### src/rtl/viterbi_pkg.sv
// Shared constants and types for the Viterbi traceback output path.
// Holds the default frame length, collector state encoding and drop-counter width.
package viterbi_pkg;

   localparam int TBL_DEF    = 15;
   localparam int DROP_CNT_W = 8;

   typedef enum logic {
      COLLECT = 1'b0,
      DROP    = 1'b1
   } coll_state_e;

endpackage

### src/rtl/sipo_out_slot.sv
// Single-entry output register with valid/ready hold.
// A load takes priority over a same-cycle handshake so a new word can replace one leaving.
module sipo_out_slot
   import viterbi_pkg::*;
#(
   parameter int W = TBL_DEF
) (
   input  logic         clk,
   input  logic         rst_n,
   input  logic         load_i,
   input  logic [W-1:0] data_i,
   input  logic         ready_i,
   output logic [W-1:0] data_o,
   output logic         valid_o,
   output logic         free_o
);

   logic [W-1:0] data_q, data_d;
   logic         valid_q, valid_d;

   // Next slot contents: load, drain on handshake, or hold.
   always_comb begin
      data_d  = data_q;
      valid_d = valid_q;
      if (load_i) begin
         data_d  = data_i;
         valid_d = 1'b1;
      end else if (valid_q && ready_i) begin
         valid_d = 1'b0;
      end
   end

   // Slot register with synchronous reset.
   always_ff @(posedge clk) begin
      if (!rst_n) begin
         data_q  <= '0;
         valid_q <= 1'b0;
      end else begin
         data_q  <= data_d;
         valid_q <= valid_d;
      end
   end

   assign data_o  = data_q;
   assign valid_o = valid_q;
   assign free_o  = !valid_q || ready_i;

endmodule

### src/rtl/sipo_reorder.sv
// Serial-to-parallel reorder of traceback bits into frames, newest bit first in.
// Optional SIPO_DROP_CNT_EN adds a saturating dropped-frame counter on drop_cnt_o.
module sipo_reorder
   import viterbi_pkg::*;
#(
   parameter int TBL   = TBL_DEF,
   parameter int OUT_W = TBL
) (
   input  logic             clk,
   input  logic             rst_n,
   input  logic             data_serial_i,
   input  logic             valid_serial_i,
   output logic [OUT_W-1:0] data_parallel_o,
   output logic             valid_parallel_o,
   input  logic             ready_parallel_i,
   output logic             overflow_o
`ifdef SIPO_DROP_CNT_EN
   ,
   output logic [DROP_CNT_W-1:0] drop_cnt_o
`endif
);

   localparam int CW = (TBL > 2) ? $clog2(TBL) : 1;
   localparam logic [CW-1:0] LAST = CW'(TBL - 1);

   coll_state_e  state_q, state_d;
   logic [TBL-1:0] shreg_q, shreg_d;
   logic [CW-1:0]  cnt_q, cnt_d;
   logic           pend_q, pend_d;
   logic           ovf_q, ovf_d;

   logic           load;
   logic [TBL-1:0] load_data;
   logic [TBL-1:0] shifted;
   logic           slot_free;
   logic           hs;

   assign shifted = {shreg_q[TBL-2:0], data_serial_i};
   assign hs      = valid_parallel_o && ready_parallel_i;

   // Collector FSM: assemble, park a finished frame in pend, or discard a frame.
   always_comb begin
      state_d   = state_q;
      shreg_d   = shreg_q;
      cnt_d     = cnt_q;
      pend_d    = pend_q;
      ovf_d     = 1'b0;
      load      = 1'b0;
      load_data = shifted;
      unique case (state_q)
         COLLECT: begin
            if (pend_q) begin
               if (hs) begin
                  load      = 1'b1;
                  load_data = shreg_q;
                  pend_d    = 1'b0;
                  if (valid_serial_i) begin
                     shreg_d = shifted;
                     cnt_d   = CW'(1);
                  end
               end else if (valid_serial_i) begin
                  state_d = DROP;
                  ovf_d   = 1'b1;
                  cnt_d   = CW'(1);
               end
            end else if (valid_serial_i) begin
               if (cnt_q == LAST) begin
                  cnt_d = '0;
                  if (slot_free) begin
                     load = 1'b1;
                  end else begin
                     shreg_d = shifted;
                     pend_d  = 1'b1;
                  end
               end else begin
                  shreg_d = shifted;
                  cnt_d   = cnt_q + CW'(1);
               end
            end
         end
         DROP: begin
            if (pend_q && hs) begin
               load      = 1'b1;
               load_data = shreg_q;
               pend_d    = 1'b0;
            end
            if (valid_serial_i) begin
               if (cnt_q == LAST) begin
                  cnt_d   = '0;
                  state_d = COLLECT;
               end else begin
                  cnt_d = cnt_q + CW'(1);
               end
            end
         end
         default: state_d = COLLECT;
      endcase
   end

   // Collector state registers.
   always_ff @(posedge clk) begin
      if (!rst_n) begin
         state_q <= COLLECT;
         shreg_q <= '0;
         cnt_q   <= '0;
         pend_q  <= 1'b0;
         ovf_q   <= 1'b0;
      end else begin
         state_q <= state_d;
         shreg_q <= shreg_d;
         cnt_q   <= cnt_d;
         pend_q  <= pend_d;
         ovf_q   <= ovf_d;
      end
   end

   assign overflow_o = ovf_q;

   sipo_out_slot #(
      .W (OUT_W)
   ) u_slot (
      .clk     (clk),
      .rst_n   (rst_n),
      .load_i  (load),
      .data_i  (load_data),
      .ready_i (ready_parallel_i),
      .data_o  (data_parallel_o),
      .valid_o (valid_parallel_o),
      .free_o  (slot_free)
   );

`ifdef SIPO_DROP_CNT_EN
   logic [DROP_CNT_W-1:0] drop_cnt_q, drop_cnt_d;

   // Saturating dropped-frame counter.
   always_comb begin
      drop_cnt_d = drop_cnt_q;
      if (ovf_d && (drop_cnt_q != '1)) begin
         drop_cnt_d = drop_cnt_q + DROP_CNT_W'(1);
      end
   end

   // Drop counter register.
   always_ff @(posedge clk) begin
      if (!rst_n) begin
         drop_cnt_q <= '0;
      end else begin
         drop_cnt_q <= drop_cnt_d;
      end
   end

   assign drop_cnt_o = drop_cnt_q;
`endif

endmodule

### config.mk
export PLATFORM = ihp-sg13g2
export DESIGN_NAME = sipo_reorder
export DESIGN_NICKNAME = d
export VERILOG_FILES = /design/src/rtl/viterbi_pkg.sv /design/src/rtl/sipo_out_slot.sv /design/src/rtl/sipo_reorder.sv
export SDC_FILE = /design/constraint.sdc
export NUM_CORES = 1
export LEC_CHECK = 0
export BUFFER_PORTS_ARGS = -buffer_cell sg13g2_buf_1
export CAP_MARGIN = 30
export CORE_ASPECT_RATIO = 0.75
export CORE_MARGIN = 30
export CORE_UTILIZATION = 48
export CTS_CLUSTER_SIZE = 8
export DETAILED_ROUTE_END_ITERATION = 6
export GPL_ROUTABILITY_DRIVEN = 0
export PLACE_DENSITY = 0.68
export SYNTH_ARGS = -nofsm -noshare
export SYNTH_HDL_FRONTEND = slang
export SYNTH_SLANG_ARGS = --single-unit
### constraint.sdc
create_clock -name clk -period 3.2 [get_ports clk]
set_clock_uncertainty 0.2 [all_clocks]
set_input_delay 0.32 -clock clk [delete_from_list [all_inputs] [get_ports clk]]
set_output_delay 0.32 -clock clk [all_outputs]
set_load 0.02 [all_outputs]
Word-level counts from Yosys, hierarchy flattened
Index checks and enable logic that the tools add are counted.
{"block": "word_totals", "ff_bits": 38, "inputBits": 5, "output_inout_bits": 17, "wordCells": 61}
{"block": "op_classes", "add_sub_neg": 1, "eq_ne": 6, "muxes": 37, "n_bitwise": 2, "n_reduce_logical": 8}
{"cell": "$mux 15", "n": 9}
{"cell": "$pmux 15 s2", "n": 1}
{"cell": "$mux 1", "n": 19}
{"cell": "$mux 4", "n": 4}
{"cell": "$pmux 4 s2", "n": 1}
{"cell": "$ne 3x3->1 const B", "n": 2}
{"cell": "$pmux 1 s2", "n": 3}
{"cell": "$reduce_and 5->1", "n": 1}
{"cell": "$add 4x1->4 const B", "n": 1}
{"cell": "$eq 4x4->1 const B", "n": 1}
{"cell": "$ne 2x1->1 const B", "n": 2}
{"cell": "$reduce_bool 2->1", "n": 2}
{"cell": "$logic_and 1x1->1", "n": 2}
{"cell": "$ne 2x2->1 const B", "n": 1}
{"cell": "$not 1->1", "n": 2}
{"cell": "$reduce_or 2->1", "n": 1}
{"cell": "$logic_not 1->1", "n": 1}
{"cell": "$logic_or 1x1->1", "n": 1}

Depth between registers and ports, before layout
Gate-level depths: netlist (run 1).
{"block": "depth", "ltp_word": 8, "depth_mapped": 7, "mapped_depth_nobuf": 4}

Hierarchy
From an unflattened synthesis (run 1), not the netlist that was laid out.
{"block": "unflattened", "hier_cells": 184, "area_unflattened_um2": 3585.2}
{"module": "sipo_reorder", "instances": 1, "cells_each": 114, "area_each_um2": 2251.6, "seq_area_each_um2": 1077.8}
{"module": "sipo_out_slot", "instances": 1, "cells_each": 70, "area_each_um2": 1333.6, "seq_area_each_um2": 783.8}

Worst setup path after synthesis (run 1)
Ideal clock, no wire load.
{"block": "synth_timing", "path_kind": "input to register", "startpoint": "input ready_parallel_i", "endpoint": "register u_slot.data_q[10], in the netlist u_slot.data_o[10]", "setup_time_ps": 129, "arrival_time_ps": 997, "required_ps": 2871, "path_slack_ps": 1874, "path_stages": 6, "path_buffers": 2, "cell_sequence": "nand3_1 > buf_1 > buf_1 > mux2_1 > nor3_1 > nor3_2"}
{"block": "synth_between", "elab_chain_cells": 6, "elab_cells_between_ends": 14, "classes_between": "11 x mux; 3 x reduce/logical"}
{"element": "start, declared", "line": "sipo_reorder.sv:15", "text": "input logic ready_parallel_i,"}
{"element": "$logic_or 1x1->1", "line": "sipo_out_slot.sv:46", "text": "assign free_o = !valid_q || ready_i;"}
{"element": "$mux 1", "line": "sipo_reorder.sv:69", "text": "if (slot_free) begin"}
{"element": "$mux 1", "line": "sipo_reorder.sv:67", "text": "if (cnt_q == LAST) begin"}
{"element": "$mux 1", "line": "sipo_reorder.sv:66", "text": "end else if (valid_serial_i) begin"}
{"element": "$mux 1", "line": "sipo_reorder.sv:52", "text": "if (pend_q) begin"}
{"element": "$pmux 1 s2", "line": "sipo_reorder.sv:50", "text": "unique case (state_q)"}
{"element": "end signal, assigned", "line": "sipo_out_slot.sv:39", "text": "data_q <= data_d;"}
{"element": "end, declared", "line": "sipo_out_slot.sv:18", "text": "logic [W-1:0] data_q, data_d;"}
Parallel ways exist; a longest one is shown, timed or not.
A chain may end at the register's enable or synchronous reset.

Final worst setup path (run 1)
{"block": "layout_timing", "startpoint": "register cnt_q[2]", "endpoint": "register u_slot.data_q[5], in the netlist u_slot.data_o[5]"}
{"block": "layout_between", "elab_chain_cells": 5}
{"element": "start, declared", "line": "sipo_reorder.sv:28", "text": "logic [CW-1:0] cnt_q, cnt_d;"}
{"element": "start signal, assigned", "line": "sipo_reorder.sv:111", "text": "cnt_q <= cnt_d;"}
{"element": "$eq 4x4->1", "line": "sipo_reorder.sv:67"}
{"element": "$mux 1", "line": "sipo_reorder.sv:67"}
{"element": "$mux 1", "line": "sipo_reorder.sv:66"}
{"element": "$mux 1", "line": "sipo_reorder.sv:52"}
{"element": "$pmux 1 s2", "line": "sipo_reorder.sv:50"}
Every way passes these cells.

==> impl_metrics.py, run 1 <==
metrics = {
    "route": {
        "vias": 1764,
        "wl_um": 6930,
        "vias_per_cell": 5.96,
        "antenna_left": 0,
        "drt-pass1-iter-count": 4,
        "wl_per_cell_um": 23.4,
        "initialDrtViolationCount": 90,
        "drc": 0,
    },
    "global_route": {
        "grt_max_degree": 9,
        "top_usage_layer": "Metal2",
        "grt_pass1_vias": 1854,
        "grt_antenna_before_repair": 0,
        "grt_usage": 0.0416,
        "grt_pass1_wl_um": 10900,
        "metal2_usage": 0.0968,
        "gr-usage-metal3": 0.0721,
        "metal4_usage": 0,
        "grt.overflow.total": 0,
    },
    "setup_path": {
        "crit_type": "reg2reg",
        "crit_required_ns": 3.11,
        "path_depth": 6,
        "r2r-end": "u_slot.data_o[5]$_SDFFE_PN0P_",
        "crit_family": "simple AND/OR/NAND/NOR gates",
        "critical_path.max_fanout": 8,
        "r2r-start": "cnt_q[2]$_SDFFE_PN0P_",
        "reg2reg_depth": 6,
        "critPathBufInv": 2,
        "slowest_stage": "nor4_2",
        "crit_chain": "nand2_2 > nor4_2 > buf_1 > buf_1 > a21oi_2 > nor3_2",
        "regToRegSetupSlack_ns": 1.55,
        "cp_slowest_stage_delay_ns": 0.29,
        "path_common_cell": "buf_1",
        "start_kind": "register",
        "critPathArrivalTime_ns": 1.55,
        "endpoint_kind": "register",
    },
    "finish": {
        "syn2layout_area_growth_pct": 12.8,
        "drive_gt1_frac": 0.111,
        "final_cell_mix": "buf_1 (42), dfrbpq_1 (38), tiehi (38), mux2_1 (32), a21oi_1 (25)",
        "final_common_cell": "buf_1",
        "fin_nets": 301,
        "final_util": 0.572,
        "n_antenna_cell": 0,
    },
    "place": {
        "port_buffers": 21,
        "hpwl_um": 5270,
    },
    "clocking": {
        "postCtsSetupRepairBufs": 0,
        "clk_pin_slew_ns": 0.04,
        "cts_sinks": 38,
        "cts-hold-fix-buffers": 0,
        "root_buffer": "buf_4",
        "cts_tree": "built",
        "htreeDepth": 3,
        "cts_resized": 0,
        "cts_made_buffers": 9,
        "clock_latency_ns": 0.23,
        "max-clock-path-buffers": 2,
    },
    "timing": {
        "hold_viol": 0,
        "setup_tns_ns": 0,
        "setup_viol_count_final": 0,
        "slew_viol_final": 0,
        "drv_fanout": 0,
        "tightest_slew_ns": 0.372,
        "finalCriticalPeriod_ns": 1.65,
        "period_share": 0.514,
        "relSlewSlack": 0.852,
        "fmax_mhz": 608,
        "rsz0062_at_grt": "false",
    },
    "synth": {
        "avgSynthCellArea_um2": 17.8,
        "yosysSeqAreaShare": 0.462,
        "ys_ff_latch": 38,
        "synth_flop_cell": "dfrbpq_1",
        "yosysWarnings": 1,
        "synthCells": 226,
        "synth_cell_types": 27,
        "netlist_area_um2": 4030,
    },
    "pwr": {
        "power_density_nw_per_um2": 195,
        "p_leak_nw": 231,
        "ir_drop_mv": 1.96,
    },
    "min_path": {
        "hold_path_end": "shreg_q[0]$_SDFFE_PN0P_",
        "hp-start": "data_serial_i",
        "min_path_type": "in2reg",
        "worst_hold_path.num_cells": 3,
    },
    "flow_run": {
        "cap_violations": 0,
    },
    "floorplanning": {
        "core.rowCount": 20,
        "taps": 0,
        "die_area_um2": 23100,
        "core_um2": 7950,
        "die-width_um": 166,
        "die_h_um": 139,
        "io-pin-count": 22,
        "start_util": 0.507,
    },
    "run_status": {
        "outcome": "finished, final reports clean",
    },
}
registers in the layout (all words and copies together), names as in the netlist:
register	count
shreg_q	15
u_slot.data_o	15
cnt_q	4
overflow_o	1
pend_q	1
state_q	1
u_slot.valid_o	1
cell families (layout without fill, tap and decap cells):
group	after synthesis	after routing	synth area share
mux	32	32	0.144
buf+inv	25	58	0.0563
simple gates	73	73	0.189
flops	38	38	0.462
compound gates	57	57	0.146
other cells	1	38	0.00180
worst reg2reg max path, stage by stage, from the launching register on:
cell and delay [ns]:
dfrbpq_1 0.23, nand2_2 0.15, nor4_2 0.29, buf_1 0.27, buf_1 0.22, a21oi_2 0.10
nor3_2 0.07
per-stage QoR:
stage / hold WS, ns / worst slack (ns) / instance area (µm²) / power, W / std cells
after floorplan: 0.0950 / 1.87 / 4300 / 0.000674 / 263
after global placement: 0.108 / 1.44 / 4400 / 0.000681 / 285
after detailed placement: 0.113 / 1.35 / 4400 / 0.000681 / 285
after CTS: 0.0667 / 1.56 / 4540 / 0.000893 / 296
after global routing: 0.0617 / 1.47 / 4540 / 0.000915 / 296
final: 0.0860 / 1.55 / 4540 / 0.000886 / 296
power by group:
| part | switching [W] | internal [W] |
|---|---|---|
| Clock | 0.000107 | 0.000105 |
| Sequential | 0.00000298 | 0.000645 |
| Combinational | 0.0000188 | 0.00000717 |
Yosys cell counts, types with 3 or more instances:
cell type,n,share of area
dfrbpq_1,38,0.46
mux2_1,32,0.14
a21oi_1,25,0.056
nor3_1,23,0.052
nand3_1,17,0.038
o21ai_1,17,0.038
a21oi_2,10,0.036
buf_1,9,0.016
nor3_2,9,0.036
buf_2,8,0.018
inv_1,5,0.0068
nor2_1,5,0.0090
nand2_1,4,0.0072
a21o_1,3,0.0095
nand2b_1,3,0.0068
metal layers:
layer / routed length (µm) / up-vias
Metal3: 3350 / 19
Metal1: - / 944
Metal4: 38 / 0
Metal5: 0 / -
Metal2: 3540 / 801
area by class of cell:
type	instances	area, µm²
flip-flops and latches	38	1860
clock buffers	9	131
fillers	440	3400
multi-input cells	162	1930
tie cells	38	276
repair buffers	42	305
inverters	5	27.2
clock inverters	2	10.9
worst max-delay path by stage:
stage                     startpoint                              to
2_1_floorplan       ready_parallel_i  u_slot.data_o[10]$_SDFFE_PN0P_
3_3_place_gp        ready_parallel_i   u_slot.data_o[5]$_SDFFE_PN0P_
3_5_place_dp          valid_serial_i   u_slot.data_o[5]$_SDFFE_PN0P_
4_1_cts        cnt_q[0]$_SDFFE_PN0P_   u_slot.data_o[5]$_SDFFE_PN0P_
5_1_grt        cnt_q[0]$_SDFFE_PN0P_   u_slot.data_o[5]$_SDFFE_PN0P_
6_report       cnt_q[2]$_SDFFE_PN0P_   u_slot.data_o[5]$_SDFFE_PN0P_
No activity file was read; power rests on OpenSTA's default activity.
==> run 2: changes to the inputs <==
--- a/config.mk
+++ b/config.mk
@@ -13,7 +13,7 @@
 export CTS_CLUSTER_SIZE = 8
 export DETAILED_ROUTE_END_ITERATION = 6
 export GPL_ROUTABILITY_DRIVEN = 0
-export PLACE_DENSITY = 0.68
+export PLACE_DENSITY = 0.71
 export SYNTH_ARGS = -nofsm -noshare
 export SYNTH_HDL_FRONTEND = slang
 export SYNTH_SLANG_ARGS = --single-unit
==> constraint.sdc (replaced) <==
create_clock -name clk -period 1.5 [get_ports clk]
set_clock_uncertainty 0.2 [all_clocks]
set_input_delay 0.15 -clock clk [delete_from_list [all_inputs] [get_ports clk]]
set_output_delay 0.15 -clock clk [all_outputs]
set_load 0.02 [all_outputs]
==> impl_metrics.py, run 2 (synthesis results as in run 1) <==
metrics = {
    "setup_path": {
        "crit_chain": "dlygate4sd3_1 > buf_1 > nand2b_2 > or4_1 > buf_1 > nor3_1 > nor3_2",
        "endpoint_kind": "register",
        "path_common_cell": "buf_1",
        "start_kind": "input port",
        "cp_slowest_stage_delay_ns": 0.34,
        "crit_required_ns": 1.40,
        "reg2reg_depth": 6,
        "crit_type": "in2reg",
        "critical_path.max_fanout": 7,
        "critPathArrivalTime_ns": 1.31,
        "critPathBufInv": 3,
        "crit_family": "buffers and inverters",
        "path_depth": 7,
        "slowest_stage": "dlygate4sd3_1",
    },
    "clocking": {
        "clock_latency_ns": 0.23,
        "cts_tree": "built",
        "root_buffer": "buf_4",
        "clk_pin_slew_ns": 0.04,
        "htreeDepth": 3,
        "cts_sinks": 38,
        "cts_made_buffers": 9,
        "cts_resized": 0,
        "max-clock-path-buffers": 2,
    },
    "route": {
        "antenna_left": 0,
        "drt-pass1-iter-count": 4,
        "vias_per_cell": 5.99,
        "wl_per_cell_um": 23.4,
        "vias": 1826,
        "drc": 0,
        "initialDrtViolationCount": 127,
        "wl_um": 7150,
    },
    "finish": {
        "instances_no_fill": 305,
        "final_common_cell": "buf_1",
        "syn2layout_area_growth_pct": 16.7,
        "final_util": 0.592,
        "fin_nets": 310,
        "final_cell_mix": "buf_1 (39), dfrbpq_1 (38), tiehi (38), mux2_1 (32), a21oi_1 (25)",
        "drive_gt1_frac": 0.138,
        "n_antenna_cell": 0,
    },
    "floorplanning": {
        "core.rowCount": 20,
        "die_h_um": 139,
        "taps": 0,
        "start_util": 0.507,
        "io-pin-count": 22,
        "die_area_um2": 23100,
        "die-width_um": 166,
        "core_um2": 7950,
    },
    "pwr": {
        "ir_drop_mv": 3.35,
        "intPower_w": 0.00162,
        "power_density_nw_per_um2": 404,
        "clkPwrFrac": 0.239,
        "comb_power_share": 0.033,
        "netSwitchingPower_w": 0.000277,
        "p_leak_nw": 229,
        "sequentialPowerShare": 0.729,
        "switching_share": 0.146,
    },
    "global_route": {
        "grt_antenna_before_repair": 0,
        "grt_usage": 0.0426,
        "grt.overflow.total": 0,
        "grt_pass1_vias": 1875,
        "grt_pass1_wl_um": 11300,
        "grt_max_degree": 9,
    },
    "timing": {
        "fmax_mhz": 710,
        "finalCriticalPeriod_ns": 1.41,
        "setup_tns_ns": 0,
        "hold_ws_ns": 0.0447,
        "rsz0062_at_grt": "false",
        "fin_ws_ns": 0.0919,
        "relSlewSlack": 0.908,
        "period_share": 0.939,
        "setup_viol_count_final": 0,
        "drv_fanout": 0,
        "hold_viol": 0,
        "slew_viol_final": 0,
        "tightest_slew_ns": 0.230,
    },
    "flow_run": {
        "cap_violations": 0,
    },
    "place": {
        "dp_cells": 291,
        "hpwl_um": 5560,
        "dp_slack_ns": 0.141,
        "port_buffers": 21,
    },
    "min_path": {
        "min_path_type": "in2reg",
        "worst_hold_path.num_cells": 4,
    },
    "run_status": {
        "outcome": "finished, final reports clean",
    },
}
-- run 2: area by class of cell --
cell class                 count  area (µm²)
clock buffer                   9         131
clock inverter                 2        10.9
fill                         409        3250
inverter                       5        27.2
multi-input combinational    162        1930
sequential                    38        1860
tie                           38         276
timing repair buffer          51         463
-- run 2: tightest hold or removal path, cell delays in order --
cell and delay, ns:
buf_1 0.08, inv_1 0.05, o21ai_1 0.09, a21oi_1 0.06
-- run 2: through the flow --
step | total power [W] | cell area (µm²)
6_report | 0.00190 | 4700
4_1_cts | 0.00191 | 4700
3_5_place_dp | 0.00145 | 4510
5_1_grt | 0.00195 | 4700
3_3_place_gp | 0.00145 | 4510
2_1_floorplan | 0.00144 | 4300
-- run 2: power groups by stage --
stage | clock (W) | combinational, W | sequential, W
finish | 0.000453 | 0.0000620 | 0.00138
global route | 0.000499 | 0.0000692 | 0.00138
CTS | 0.000470 | 0.0000600 | 0.00138
detailed placement | 0 | 0.0000551 | 0.00140
global placement | 0 | 0.0000549 | 0.00140
floorplan | 0 | 0.0000406 | 0.00140
-- run 2: what timing repair did --
action / in CTS / in global routing
hold buffers: 3 / 0
setup endpoints to repair: 0 / 0
setup buffers: 0 / 0
hold endpoints to repair: 6 / 0
-- run 2: path summary, 6_finish.rpt --
path	startpoint	endpoint	slack [ns]
min reg2reg	state_q$_SDFF_PN0_	state_q$_SDFF_PN0_	0.12
max reg2reg	pend_q$_SDFFE_PN0P_	u_slot.data_o[7]$_SDFFE_PN0P_	0.13
max	valid_serial_i	u_slot.data_o[10]$_SDFFE_PN0P_	0.09
min	ready_parallel_i	u_slot.valid_o$_SDFFE_PN0P_	0.04
-- run 2: per-layer routing --
metal	GRT usage	vias to the layer above	share of wire	routed length [µm]
Metal5	0	-	0.00042	3
Metal4	0	2	0.016	114
Metal3	0.0728	32	0.48	3440
Metal2	0.100	827	0.50	3590
Metal1	-	965	-	-
==> run 3: changes to the inputs <==
--- a/config.mk
+++ b/config.mk
@@ -8,7 +8,6 @@
 export BUFFER_PORTS_ARGS = -buffer_cell sg13g2_buf_1
 export CAP_MARGIN = 30
 export CORE_ASPECT_RATIO = 0.75
-export CORE_MARGIN = 30
 export CORE_UTILIZATION = 48
 export CTS_CLUSTER_SIZE = 8
 export DETAILED_ROUTE_END_ITERATION = 6
==> impl_metrics.py, run 3 (synthesis results as in run 1) <==
metrics = {
    "run_status": {
        "outcome": "finished, final reports clean",
    },
    "setup_path": {
        "r2r-start": "u_slot.valid_o$_SDFFE_PN0P_",
        "regToRegSetupSlack_ns": 0.11,
        "r2r-end": "u_slot.data_o[13]$_SDFFE_PN0P_",
        "crit_chain": "dlygate4sd3_1 > buf_1 > nand2b_2 > or4_1 > buf_4 > nor3_1 > nor3_2",
        "slowest_stage": "dlygate4sd3_1",
        "start_kind": "input port",
        "critical_path.max_fanout": 7,
        "crit_required_ns": 1.41,
        "endpoint_kind": "register",
        "crit_end": "u_slot.data_o[11]$_SDFFE_PN0P_",
        "critPathArrivalTime_ns": 1.31,
        "startpoint": "valid_serial_i",
        "cp_slowest_stage_delay_ns": 0.34,
        "reg2reg_depth": 7,
        "crit_type": "in2reg",
    },
    "place": {
        "hpwl_um": 5160,
        "port_buffers": 21,
    },
    "timing": {
        "tightest_slew_ns": 0.239,
        "drv_fanout": 0,
        "setup_tns_ns": 0,
        "fmax_mhz": 713,
        "rsz0062_at_grt": "false",
        "finalCriticalPeriod_ns": 1.40,
        "hold_viol": 0,
        "slew_viol_final": 0,
        "hold_ws_ns": 0.0526,
        "setup_viol_count_final": 0,
        "period_share": 0.935,
        "relSlewSlack": 0.905,
    },
    "finish": {
        "final_util": 0.592,
        "fillers": 425,
        "ff_latch_area_um2": 1860,
        "drive_gt1_frac": 0.136,
        "multi_input_area_um2": 1930,
        "n_antenna_cell": 0,
        "fin_nets": 314,
        "final_cell_mix": "buf_1 (43), dfrbpq_1 (38), tiehi (38), mux2_1 (32), a21oi_1 (25)",
        "final_common_cell": "buf_1",
        "syn2layout_area_growth_pct": 16.9,
    },
    "pwr": {
        "ir_drop_mv": 3.17,
        "p_leak_nw": 224,
        "power_density_nw_per_um2": 404,
    },
    "route": {
        "drc": 0,
        "vias_per_cell": 5.82,
        "antenna_left": 0,
        "wl_um": 6810,
        "drt-pass1-iter-count": 4,
        "wl_per_cell_um": 22.0,
        "initialDrtViolationCount": 79,
        "vias": 1797,
    },
    "floorplanning": {
        "die_area_um2": 16100,
        "io-pin-count": 22,
        "core_um2": 7950,
        "taps": 0,
        "die_h_um": 114,
        "die-width_um": 141,
        "start_util": 0.507,
        "core.rowCount": 20,
    },
    "clocking": {
        "cts_sinks": 38,
        "max-clock-path-buffers": 2,
        "cts_made_buffers": 9,
        "htreeDepth": 3,
        "cts_tree": "built",
        "clk_pin_slew_ns": 0.04,
        "clock_latency_ns": 0.23,
        "root_buffer": "buf_4",
    },
    "global_route": {
        "grt_pass1_vias": 1860,
        "grt.overflow.total": 0,
        "grt_usage": 0.0630,
        "grt_max_degree": 9,
        "grt_antenna_before_repair": 0,
        "grt_pass1_wl_um": 11200,
    },
    "min_path": {
        "min_path_type": "in2reg",
    },
    "flow_run": {
        "cap_violations": 0,
    },
}
[run 3: worst min path at each step]
stage	startpoint	end	slack, ns	cells past startpoint
5_1_grt	ready_parallel_i	u_slot.valid_o$_SDFFE_PN0P_	0.06	4
2_1_floorplan	rst_n	cnt_q[0]$_SDFFE_PN0P_	0.04	2
4_1_cts	ready_parallel_i	u_slot.valid_o$_SDFFE_PN0P_	0.04	4
3_3_place_gp	state_q$_SDFF_PN0_	state_q$_SDFF_PN0_	0.11	1
6_report	ready_parallel_i	u_slot.valid_o$_SDFFE_PN0P_	0.05	4
3_5_place_dp	state_q$_SDFF_PN0_	state_q$_SDFF_PN0_	0.11	1
[run 3: critical path: cells and delay by family]
family                 cells  cell delay, ns
and+or+nand+nor            4            0.61
buffers and inverters      3            0.55
[run 3: layout make-up]
cell class                      instances  area share
Inverter                                5     0.00578
Timing Repair Buffer                   55      0.0998
Multi-Input combinational cell        162       0.410
Tie cell                               38      0.0586
Clock buffer                            9      0.0277
Sequential cell                        38       0.395
Clock inverter                          2     0.00231
[run 3: power by group]
group	internal, W	switching [W]
sequential	0.00138	0.00000626
clock	0.000224	0.000236
combinational	0.0000205	0.0000412
[run 3: per-stage QoR]
stage	cell area [µm²]	setup WS (ns)	instances	power, W
2_1_floorplan	4300	0.217	263	0.00144
3_3_place_gp	4510	0.129	295	0.00145
3_5_place_dp	4510	0.0976	295	0.00145
4_1_cts	4700	0.0831	309	0.00192
5_1_grt	4710	0.00519	309	0.00197
6_report	4710	0.0971	309	0.00190
[run 3: per-layer routing]
metal | GRT usage | share of wire | wire, µm
Metal5 | 0 | 0 | 0
Metal3 | 0.105 | 0.47 | 3190
Metal4 | 0 | 0.0081 | 55
Metal2 | 0.154 | 0.52 | 3560
[run 3: timing repair]
action	4_1_cts	5_1_grt
endpoints found under the setup margin	0	2
resized for setup	0	2
hold buffers	3	0
setup buffers	0	0
hold endpoints to repair	6	0
